### src/rtl/semiauto_cmd_pkg.sv
// Shared codes for the semi-auto direction-command front end: FSM state codes,
// enabled global modes, command bit positions and the press-priority encoder.
package semiauto_cmd_pkg;

  localparam logic [1:0] FSM_WAIT = 2'b00;
  localparam logic [1:0] FSM_MOVE = 2'b01;
  localparam logic [1:0] FSM_TURN = 2'b10;
  localparam logic [1:0] FSM_COOL = 2'b11;

  localparam logic [1:0] GS_SEMI_A = 2'b01;
  localparam logic [1:0] GS_SEMI_B = 2'b10;

  // Command vector bit positions, highest index wins a simultaneous press.
  localparam int CMD_W        = 4;
  localparam int CMD_STRAIGHT = 3;
  localparam int CMD_BACK     = 2;
  localparam int CMD_LEFT     = 1;
  localparam int CMD_RIGHT    = 0;

  typedef enum logic {
    CTRL_IDLE = 1'b0,
    CTRL_HELD = 1'b1
  } ctrl_state_e;

  function automatic logic gs_enabled(input logic [1:0] gs);
    return (gs == GS_SEMI_A) || (gs == GS_SEMI_B);
  endfunction

  function automatic logic [CMD_W-1:0] cmd_prio_pick(input logic [CMD_W-1:0] ev);
    logic [CMD_W-1:0] pick;
    pick = 4'b0000;
    if (ev[CMD_STRAIGHT]) begin
      pick[CMD_STRAIGHT] = 1'b1;
    end else if (ev[CMD_BACK]) begin
      pick[CMD_BACK] = 1'b1;
    end else if (ev[CMD_LEFT]) begin
      pick[CMD_LEFT] = 1'b1;
    end else if (ev[CMD_RIGHT]) begin
      pick[CMD_RIGHT] = 1'b1;
    end else begin
      pick = 4'b0000;
    end
    return pick;
  endfunction

endpackage

### src/rtl/semiauto_cmd_if.sv
// Button/mode inputs and held-command outputs between the driver side (master)
// and the command front end (slave).
interface semiauto_cmd_if;
  logic       power;
  logic [1:0] global_state;
  logic [1:0] fsm_state;
  logic       btn_straight;
  logic       btn_back;
  logic       btn_left;
  logic       btn_right;
  logic       straight;
  logic       back;
  logic       left;
  logic       right;
  logic       cmd_valid;

  modport master (
    output power, global_state, fsm_state,
    output btn_straight, btn_back, btn_left, btn_right,
    input  straight, back, left, right, cmd_valid
  );

  modport slave (
    input  power, global_state, fsm_state,
    input  btn_straight, btn_back, btn_left, btn_right,
    output straight, back, left, right, cmd_valid
  );
endinterface

### src/rtl/semiauto_cmd_btn_debounce.sv
// One button: 2-FF synchroniser, consecutive-mismatch debounce counter and a
// single-cycle pulse on each debounced rising edge.
module btn_debounce #(
  parameter int DEBOUNCE_CYCLES = 2_000_000,
  parameter int CNT_W           = 21
) (
  input  logic sys_clk,
  input  logic rst,
  input  logic raw,
  output logic rise
);

  localparam logic [CNT_W-1:0] CNT_LAST = CNT_W'(DEBOUNCE_CYCLES - 1);

  logic             sync1_r;
  logic             sync2_r;
  logic             level_r;
  logic             level_d_r;
  logic [CNT_W-1:0] cnt_r;

  // Synchronise, count mismatching cycles and flip the level on the last one.
  always_ff @(posedge sys_clk) begin
    if (rst) begin
      sync1_r   <= 1'b0;
      sync2_r   <= 1'b0;
      level_r   <= 1'b0;
      level_d_r <= 1'b0;
      cnt_r     <= '0;
    end else begin
      sync1_r   <= raw;
      sync2_r   <= sync1_r;
      level_d_r <= level_r;
      if (sync2_r != level_r) begin
        if (cnt_r == CNT_LAST) begin
          level_r <= ~level_r;
          cnt_r   <= '0;
        end else begin
          cnt_r <= cnt_r + CNT_W'(1);
        end
      end else begin
        cnt_r <= '0;
      end
    end
  end

  assign rise = level_r & ~level_d_r;

endmodule

### src/rtl/semiauto_cmd.sv
// Semi-auto direction-command front end: debounces four buttons and holds one
// one-hot command until the downstream FSM leaves its waiting state.
import semiauto_cmd_pkg::*;

module semiauto_cmd #(
  parameter int DEBOUNCE_CYCLES = 2_000_000,
  parameter int CNT_W           = 21
) (
  input  logic          sys_clk,
  input  logic          rst,
  semiauto_cmd_if.slave bus
);

  logic [CMD_W-1:0] btn_raw_s;
  logic [CMD_W-1:0] ev_s;
  logic [CMD_W-1:0] pick_s;
  logic             enable_s;
  ctrl_state_e      state_r;
  logic [CMD_W-1:0] cmd_r;
  logic             valid_r;

  assign btn_raw_s = {bus.btn_straight, bus.btn_back, bus.btn_left, bus.btn_right};

  for (genvar i = 0; i < CMD_W; i++) begin : g_btn
    btn_debounce #(
      .DEBOUNCE_CYCLES(DEBOUNCE_CYCLES),
      .CNT_W          (CNT_W)
    ) u_btn_debounce (
      .sys_clk(sys_clk),
      .rst    (rst),
      .raw    (btn_raw_s[i]),
      .rise   (ev_s[i])
    );
  end

  // Block enable and winning press for this cycle.
  always_comb begin
    enable_s = bus.power & gs_enabled(bus.global_state);
    pick_s   = cmd_prio_pick(ev_s);
  end

  // IDLE/HELD controller; fsm_state is the downstream register, so a press on
  // the edge it leaves WAIT is dropped rather than queued.
  always_ff @(posedge sys_clk) begin
    if (rst) begin
      state_r <= CTRL_IDLE;
      cmd_r   <= 4'b0000;
      valid_r <= 1'b0;
    end else if (!enable_s) begin
      state_r <= CTRL_IDLE;
      cmd_r   <= 4'b0000;
      valid_r <= 1'b0;
    end else if ((ev_s != 4'b0000) && (bus.fsm_state == FSM_WAIT)) begin
      state_r <= CTRL_HELD;
      cmd_r   <= pick_s;
      valid_r <= 1'b1;
    end else if ((state_r == CTRL_HELD) && (bus.fsm_state != FSM_WAIT)) begin
      state_r <= CTRL_IDLE;
      cmd_r   <= 4'b0000;
      valid_r <= 1'b0;
    end else begin
      state_r <= state_r;
      cmd_r   <= cmd_r;
      valid_r <= valid_r;
    end
  end

  assign bus.straight  = cmd_r[CMD_STRAIGHT];
  assign bus.back      = cmd_r[CMD_BACK];
  assign bus.left      = cmd_r[CMD_LEFT];
  assign bus.right     = cmd_r[CMD_RIGHT];
  assign bus.cmd_valid = valid_r;

endmodule

### src/flat_wrapper.sv
// flat-port wrapper written by rule: the top's interface ports become plain ports
module semiauto_cmd_flat 
#(
  parameter int DEBOUNCE_CYCLES = 2_000_000,
  parameter int CNT_W           = 21
)
  (sys_clk, rst, bus_power, bus_global_state, bus_fsm_state, bus_btn_straight, bus_btn_back, bus_btn_left, bus_btn_right, bus_straight, bus_back, bus_left, bus_right, bus_cmd_valid);
  semiauto_cmd_if bus_i ();
  input  logic sys_clk;
  input  logic rst;
  input wire logic [$bits(bus_i.power)-1:0] bus_power;
  input wire logic [$bits(bus_i.global_state)-1:0] bus_global_state;
  input wire logic [$bits(bus_i.fsm_state)-1:0] bus_fsm_state;
  input wire logic [$bits(bus_i.btn_straight)-1:0] bus_btn_straight;
  input wire logic [$bits(bus_i.btn_back)-1:0] bus_btn_back;
  input wire logic [$bits(bus_i.btn_left)-1:0] bus_btn_left;
  input wire logic [$bits(bus_i.btn_right)-1:0] bus_btn_right;
  output wire logic [$bits(bus_i.straight)-1:0] bus_straight;
  output wire logic [$bits(bus_i.back)-1:0] bus_back;
  output wire logic [$bits(bus_i.left)-1:0] bus_left;
  output wire logic [$bits(bus_i.right)-1:0] bus_right;
  output wire logic [$bits(bus_i.cmd_valid)-1:0] bus_cmd_valid;
  assign bus_i.power = bus_power;
  assign bus_i.global_state = bus_global_state;
  assign bus_i.fsm_state = bus_fsm_state;
  assign bus_i.btn_straight = bus_btn_straight;
  assign bus_i.btn_back = bus_btn_back;
  assign bus_i.btn_left = bus_btn_left;
  assign bus_i.btn_right = bus_btn_right;
  assign bus_straight = bus_i.straight;
  assign bus_back = bus_i.back;
  assign bus_left = bus_i.left;
  assign bus_right = bus_i.right;
  assign bus_cmd_valid = bus_i.cmd_valid;
  semiauto_cmd #(.DEBOUNCE_CYCLES(DEBOUNCE_CYCLES), .CNT_W(CNT_W)) u_core (.sys_clk(sys_clk), .rst(rst), .bus(bus_i));
endmodule
### config.mk
export PLATFORM = asap7
export DESIGN_NAME = semiauto_cmd_flat
export DESIGN_NICKNAME = d
export VERILOG_FILES = /design/src/rtl/semiauto_cmd_pkg.sv /design/src/rtl/semiauto_cmd_if.sv /design/src/rtl/semiauto_cmd_btn_debounce.sv /design/src/rtl/semiauto_cmd.sv /design/src/flat_wrapper.sv
export SDC_FILE = /design/constraint.sdc
export NUM_CORES = 1
export LEC_CHECK = 0
export BUFFER_PORTS_ARGS = -buffer_cell BUFx2_ASAP7_75t_R
export CORE_MARGIN = 0.75
export CORE_UTILIZATION = 56
export CORNER = WC
export DETAILED_ROUTE_END_ITERATION = 7
export PLACE_DENSITY = 0.88
export SETUP_SLACK_MARGIN = 30.0
export SYNTH_ARGS = -nofsm -noshare
export SYNTH_HDL_FRONTEND = slang
export SYNTH_HIERARCHICAL = 1
export SYNTH_MINIMUM_KEEP_SIZE = 0
export SYNTH_SLANG_ARGS = --single-unit
### constraint.sdc
# times in ps, capacitances in fF
create_clock -name sys_clk -period 437 [get_ports sys_clk]
set_input_delay 87.4 -clock sys_clk [delete_from_list [all_inputs] [get_ports sys_clk]]
set_output_delay 87.4 -clock sys_clk [all_outputs]
set_load 2 [all_outputs]
==> results of run 1 <==
-- flip-flops by register name (all words and copies together) (netlist names) --
name / count
u_core/bus.cmd_valid: 1
u_core/g_btn.u_btn_debounce/sync1_r: 4
u_core/cmd_r: 4
u_core/g_btn.u_btn_debounce/cnt_r: 84
u_core/g_btn.u_btn_debounce/sync2_r: 4
u_core/g_btn.u_btn_debounce/level_r: 4
u_core/g_btn.u_btn_debounce/level_d_r: 4
-- report_power, final --
part           leakage [nW]  total (W)  switching, W  internal (W)
Clock                  33.4   0.000129     0.0000744     0.0000550
Combinational           762  0.0000101    0.00000477    0.00000458
Sequential              265   0.000224   0.000000555      0.000223
-- cell usage after synthesis --
cell type / count
NOR2x1: 18
AND3x2: 1
XOR2x1: 1
OR4x1: 24
AND2x2: 37
OA31x2: 4
AND4x1: 2
INVx1: 48
XOR2x2: 20
AND3x1: 48
INVx2: 4
OR2x2: 16
AND3x4: 1
AO32x1: 1
OR3x1: 32
DFFHQNx1: 105
AO22x1: 1
NOR2x2: 1
AO21x1: 8
OAI21x1: 32
NAND2x1: 24
BUFx2: 16
BUFx3: 16
XNOR2x2: 4
NOR3x1: 9
AO31x2: 4
OR5x1: 25
OA21x2: 9
OA211x2: 19
-- path summary, 6_finish.rpt --
kind	startpoint	to	slack, ps	cells past startpoint
worst max-delay path	u_core/g_btn[0].u_btn_debounce/cnt_r[4]$_SDFF_PP0_	u_core/g_btn[0].u_btn_debounce/cnt_r[10]$_SDFF_PP0_	23	5
worst min-delay path	bus_btn_back	u_core/g_btn[2].u_btn_debounce/sync1_r$_SDFF_PP0_	11	2
worst max register to register	u_core/g_btn[0].u_btn_debounce/cnt_r[4]$_SDFF_PP0_	u_core/g_btn[0].u_btn_debounce/cnt_r[10]$_SDFF_PP0_	23	5
worst min register to register	u_core/g_btn[1].u_btn_debounce/sync1_r$_SDFF_PP0_	u_core/g_btn[1].u_btn_debounce/sync2_r$_SDFF_PP0_	68	1
-- metal layers --
metal  vias to the layer above  GRT usage (%)
M1                        1958              -
M2                        2603           19.8
M3                         193           18.7
M4                          14           3.05
M5                           0           2.17
M6                           0              0
M7                           -              0
-- per-stage QoR --
stage                     instances  utilization (%)  hold slack, ps
after floorplan                 530                -            70.2
after global placement          634             60.6            71.9
after detailed placement        634             60.6            73.2
after CTS                       662             62.9            8.25
after global routing            679             64.1            1.50
final                           679             64.1            10.8
-- area by class of cell --
class / instances / area (um2) / area share, %
repair buffers: 83 / 6.40 / 7.99
well taps: 82 / 2.39 / 2.98
clock buffers: 11 / 1.47 / 1.84
flip-flops and latches: 105 / 30.6 / 38.2
clock inverters: 5 / 0.423 / 0.528
multi-input cells: 341 / 36.5 / 45.5
inverters: 52 / 2.33 / 2.91
-- worst max-delay path, delay by kind of cell, from the launching register on --
| kind | cells | cell delay [ps] |
|---|---|---|
| XOR/XNOR | 1 | 56 |
| buffers and inverters | 1 | 45 |
| flip-flops | 1 | 87 |
| AND/OR/NAND/NOR | 3 | 206 |
-- cell families (layout without fill, tap and decap cells) --
kind of cell | Yosys count | in the layout | synth area share [%]
AND/OR/NAND/NOR | 238 | 238 | 31.7
flip-flops | 105 | 105 | 42.6
buffers and inverters | 84 | 151 | 6.81
AO/OA/AOI/OAI | 78 | 78 | 13.4
XOR/XNOR | 25 | 25 | 5.59
-- timing repair --
item	CTS	global route
gates cloned	0	1
endpoints found under the setup margin	24	51
gates resized for setup	3	8
setup buffers	12	16
pin swaps	13	19
endpoints found under the hold margin	0	0
==> flow_metrics.env, run 1 <==
export IMPL_finalPower_w=0.000363
export IMPL_cts_buffers=9
export IMPL_synth_area_leaders="DFFHQNx1 43%, AND3x1 5.8%, OAI21x1 5.2%"
export IMPL_setup_viol=0
export IMPL_path_cells="OR5x1 > BUFx3 > OR5x1 > XOR2x2 > AND2x2"
export IMPL_cts_htree_levels=3
export IMPL_rows=41
export IMPL_vdd_ir_drop_max_uv=3980
export IMPL_slew_headroom_pct=70.6
export IMPL_track_usage_pct=8.99
export IMPL_slowest_stage="OR5x1"
export IMPL_worst_slack_ps=22.7
export IMPL_area_delta_synth_final_pct=11.4
export IMPL_place_area_um2=75.7
export IMPL_yosys_warnings=37
export IMPL_m4WireLength_um=72
export IMPL_grt_overflow_total=0
export IMPL_grt_max_degree=19
export IMPL_fin_nets=603
export IMPL_wirelength_m2_um=459
export IMPL_grt_pass1_wl_um=1960
export IMPL_finalHoldViolCount=0
export IMPL_maxSlewViolCount=0
export IMPL_fillers=574
export IMPL_vias=4768
export IMPL_die_y_um=12.8
export IMPL_first_pass_iters=3
export IMPL_n_antenna_cell=0
export IMPL_syn_cell_area_um2=71.9
export IMPL_worst_pin_slew_ps=94.2
export IMPL_synth_avg_cell_area_um2=0.136
export IMPL_m3_length_um=594
export IMPL_timing_setup_tns_ps=0
export IMPL_rsz0062_at_grt="yes"
export IMPL_critical_path_class="reg2reg"
export IMPL_wire_per_inst_um=1.68
export IMPL_highest_layer="M5"
export IMPL_dieArea_um2=165
export IMPL_cp_common_cell="OR5x1"
export IMPL_synthCells=530
export IMPL_pre_cts_slack_ps=11.1
export IMPL_clockBufferDepth=2
export IMPL_hold_buffers=0
export IMPL_drt_iter0_markers=134
export IMPL_clock_fmax_mhz=2410
export IMPL_route_antenna_remaining_nets=0
export IMPL_num_io_pins=16
export IMPL_design_core_area_um2=125
export IMPL_netlist_area_leader_share_pct=42.6
export IMPL_drc=0
export IMPL_drv_cap=0
export IMPL_cts_sink_count=105
export IMPL_hp_class="in2reg"
export IMPL_viasPerCell=7.02
export IMPL_final_common_cell="DFFHQNx1"
export IMPL_synthDistinctLibCells=29
export IMPL_stdcell_area_um2=80.1
export IMPL_finalClockSkew_ps=7.74
export IMPL_worstSkewPairLatency_ps=100
export IMPL_power_density_nw_per_um2=4530
export IMPL_worstPathMaxFanout=7
export IMPL_p_leak_nw=1060
export IMPL_wirelength_um=1140
export IMPL_ys_ff_latch=105
export IMPL_path_clk_slew_ps=46
export IMPL_yosysTopAreaCell="DFFHQNx1"
export IMPL_grt_pass1_vias=4537
export IMPL_yosysSeqAreaShare_pct=42.6
export IMPL_layout_common_cells="105 x DFFHQNx1, 71 x BUFx2, 48 x INVx1, 48 x AND3x1, 37 x AND2x2"
export IMPL_cts_root_buf="BUFx4"
export IMPL_cp_arrival_ps=494
export IMPL_cts_tree="built"
export IMPL_start_util_pct=57.6
export IMPL_status="completed"
export IMPL_crit_path_start_kind="register"
export IMPL_synth_fp_nets=541
export IMPL_fin_crit_sh_pct=94.8
export IMPL_cpPeakStageDelay_ps=89
export IMPL_worst_ep_required_time_ps=517
export IMPL_port_buffers=15
export IMPL_end_kind="register"
export IMPL_gp_congestion=0.517
export IMPL_drive_above_1_share_pct=37.4
export IMPL_hpwlAfterDp_um=825
export IMPL_die_x_um=12.8
export IMPL_layout_min_cycle_time_ps=414
No activity file was read; power rests on OpenSTA's default activity.
==> inputs of run 2 (changes only) <==
Settings changed: SETUP_SLACK_MARGIN 30.0 to 20.0.
==> run 2 against run 1 <==
Against the previous run:
- critical path depth unchanged
- via count is 1.4% lower
- largest cell class unchanged
- routed wire length fell by 0.79%
- sequential cell count stayed put
- hold slack worse by 0.73 ps
- first-iteration DRC count down 24%
- final cell count fell by 1.9%
- clock-buffer cell count rose by 1
- power is 3.0% higher
- utilization fell by 0.51 points
- fmax shrank 0.83%
==> flow_metrics.env, run 2 (synthesis results as in run 1) <==
export IMPL_rsz0062_at_grt="yes"
export IMPL_gp_congestion=0.532
export IMPL_clockBufferDepth=2
export IMPL_grt_overflow_total=0
export IMPL_hold_buffers=0
export IMPL_path_clk_slew_ps=47
export IMPL_critical_path_class="reg2reg"
export IMPL_cp_top_family="simple AND/OR/NAND/NOR gates"
export IMPL_fin_crit_sh_pct=95.6
export IMPL_status="completed"
export IMPL_largest_reg_flops=84
export IMPL_use_m4_pct=2.98
export IMPL_grt_m3_usage_pct=18.7
export IMPL_end_kind="register"
export IMPL_path_buf_inv=1
export IMPL_drt_iter0_markers=102
export IMPL_cts_htree_levels=3
export IMPL_power_density_nw_per_um2=4710
export IMPL_drc=0
export IMPL_area_delta_synth_final_pct=10.5
export IMPL_grt_max_degree=18
export IMPL_dieArea_um2=165
export IMPL_n_antenna_cell=0
export IMPL_maxSlewViolCount=0
export IMPL_cts_root_buf="BUFx4"
export IMPL_regMostFlops="u_core/g_btn.u_btn_debounce/cnt_r"
export IMPL_layout_common_cells="105 x DFFHQNx1, 61 x BUFx2, 48 x INVx1, 48 x AND3x1, 37 x AND2x2"
export IMPL_grt_pass1_wl_um=1900
export IMPL_cts_tree="built"
export IMPL_crit_path_start_kind="register"
export IMPL_path_cells="OR5x1 > BUFx6f > OR5x1 > XOR2x2 > AND2x2"
export IMPL_cts_sink_count=105
export IMPL_design_core_area_um2=125
export IMPL_clock_fmax_mhz=2390
export IMPL_finalClockSkew_ps=7.83
export IMPL_wirelength_um=1130
export IMPL_cts_buffers=9
export IMPL_worst_ep_required_time_ps=515
export IMPL_fin_nets=590
export IMPL_timing_setup_tns_ps=0
export IMPL_grt_use_m2_pct=18.3
export IMPL_finalNonFillerCells=666
export IMPL_route_antenna_remaining_nets=0
export IMPL_hpwlAfterDp_um=813
export IMPL_finalHoldViolCount=0
export IMPL_grt_most_used_layer="M3"
export IMPL_worst_pin_slew_ps=91.5
export IMPL_die_x_um=12.8
export IMPL_place_area_um2=76.0
export IMPL_vias=4701
export IMPL_grt_pass1_vias=4472
export IMPL_finalPower_w=0.000374
export IMPL_cpPeakStageDelay_ps=90
export IMPL_drv_cap=0
export IMPL_start_util_pct=57.6
export IMPL_p_leak_nw=1040
export IMPL_track_usage_pct=8.60
export IMPL_cp_arrival_ps=496
export IMPL_num_io_pins=16
export IMPL_cp_common_cell="OR5x1"
export IMPL_hp_class="in2reg"
export IMPL_setup_viol=0
export IMPL_r2r_start="u_core/g_btn[0].u_btn_debounce/cnt_r[3]$_SDFF_PP0_"
export IMPL_port_buffers=15
export IMPL_wire_per_inst_um=1.70
export IMPL_dp_cells=636
export IMPL_rows=41
export IMPL_first_pass_iters=2
export IMPL_layout_min_cycle_time_ps=418
export IMPL_worstPathMaxFanout=11
export IMPL_die_y_um=12.8
export IMPL_hp_start="bus_btn_back"
export IMPL_cp_startpoint="u_core/g_btn[0].u_btn_debounce/cnt_r[3]$_SDFF_PP0_"
export IMPL_drive_above_1_share_pct=35.3
export IMPL_vdd_ir_drop_max_uv=3230
export IMPL_post_route_util_pct=63.6
export IMPL_slew_headroom_pct=71.4
export IMPL_slowest_stage="OR5x1"
export IMPL_final_common_cell="DFFHQNx1"
export IMPL_viasPerCell=7.06
export IMPL_stdcell_area_um2=79.5
export IMPL_worstSkewPairLatency_ps=99
run 2: cell types whose count changed in the layout (fill, tap and decap cells not counted):
cell    delta
BUFx3      -5
OR3x2      -4
OA31x2     +1
BUFx4f     -1
BUFx6f     +1
OR3x1      +4
BUFx10     +2
INVx3      -1
BUFx2     -10
run 2: cell type report:
class	instances	area, um2
multi-input combinational	342	36.6
clock inverter	4	0.350
fill	560	45.5
timing repair buffer	69	5.38
inverter	52	2.33
sequential	105	30.6
clock buffer	12	1.76
tap	82	2.39
run 2: through the flow:
stage	hold slack (ps)	setup slack [ps]
6_report	10.1	19.3
5_1_grt	1.05	10.8
4_1_cts	8.26	22.9
3_5_place_dp	72.6	15.8
3_3_place_gp	71.3	24.9
2_1_floorplan	70.2	20.0
run 2: worst paths after layout:
path	depth (start not counted)	to	slack, ps
min	2	u_core/g_btn[2].u_btn_debounce/sync1_r$_SDFF_PP0_	10
max	5	u_core/g_btn[0].u_btn_debounce/cnt_r[10]$_SDFF_PP0_	19
min reg2reg	1	u_core/g_btn[1].u_btn_debounce/sync2_r$_SDFF_PP0_	67
max reg2reg	5	u_core/g_btn[0].u_btn_debounce/cnt_r[10]$_SDFF_PP0_	19
run 2: report_power, final:
part            total (W)  internal, W  switching, W  leakage (nW)
sequential       0.000224     0.000223   0.000000551           265
clock            0.000141    0.0000660     0.0000747          38.9
combinational  0.00000970   0.00000445    0.00000451           737
total            0.000374     0.000293     0.0000797          1040
run 2: metal layers:
metal	vias up	routed length [um]
M1	1934	-
M2	2548	441
M3	198	603
M4	21	74
M5	0	14
M6	0	0
M7	-	0
run 2: worst reg2reg max path, stage delays in order, from the launching register on:
cell,delay [ps]
DFFHQNx1,89
OR5x1,89
BUFx6f,42
OR5x1,92
XOR2x2,58
AND2x2,28
run 2: repair_timing:
action / in CTS / in global routing
pin swaps: 3 / 9
gates resized for setup: 1 / 3
cloned: 0 / 1
setup buffers: 1 / 12
setup endpoints to repair: 10 / 21
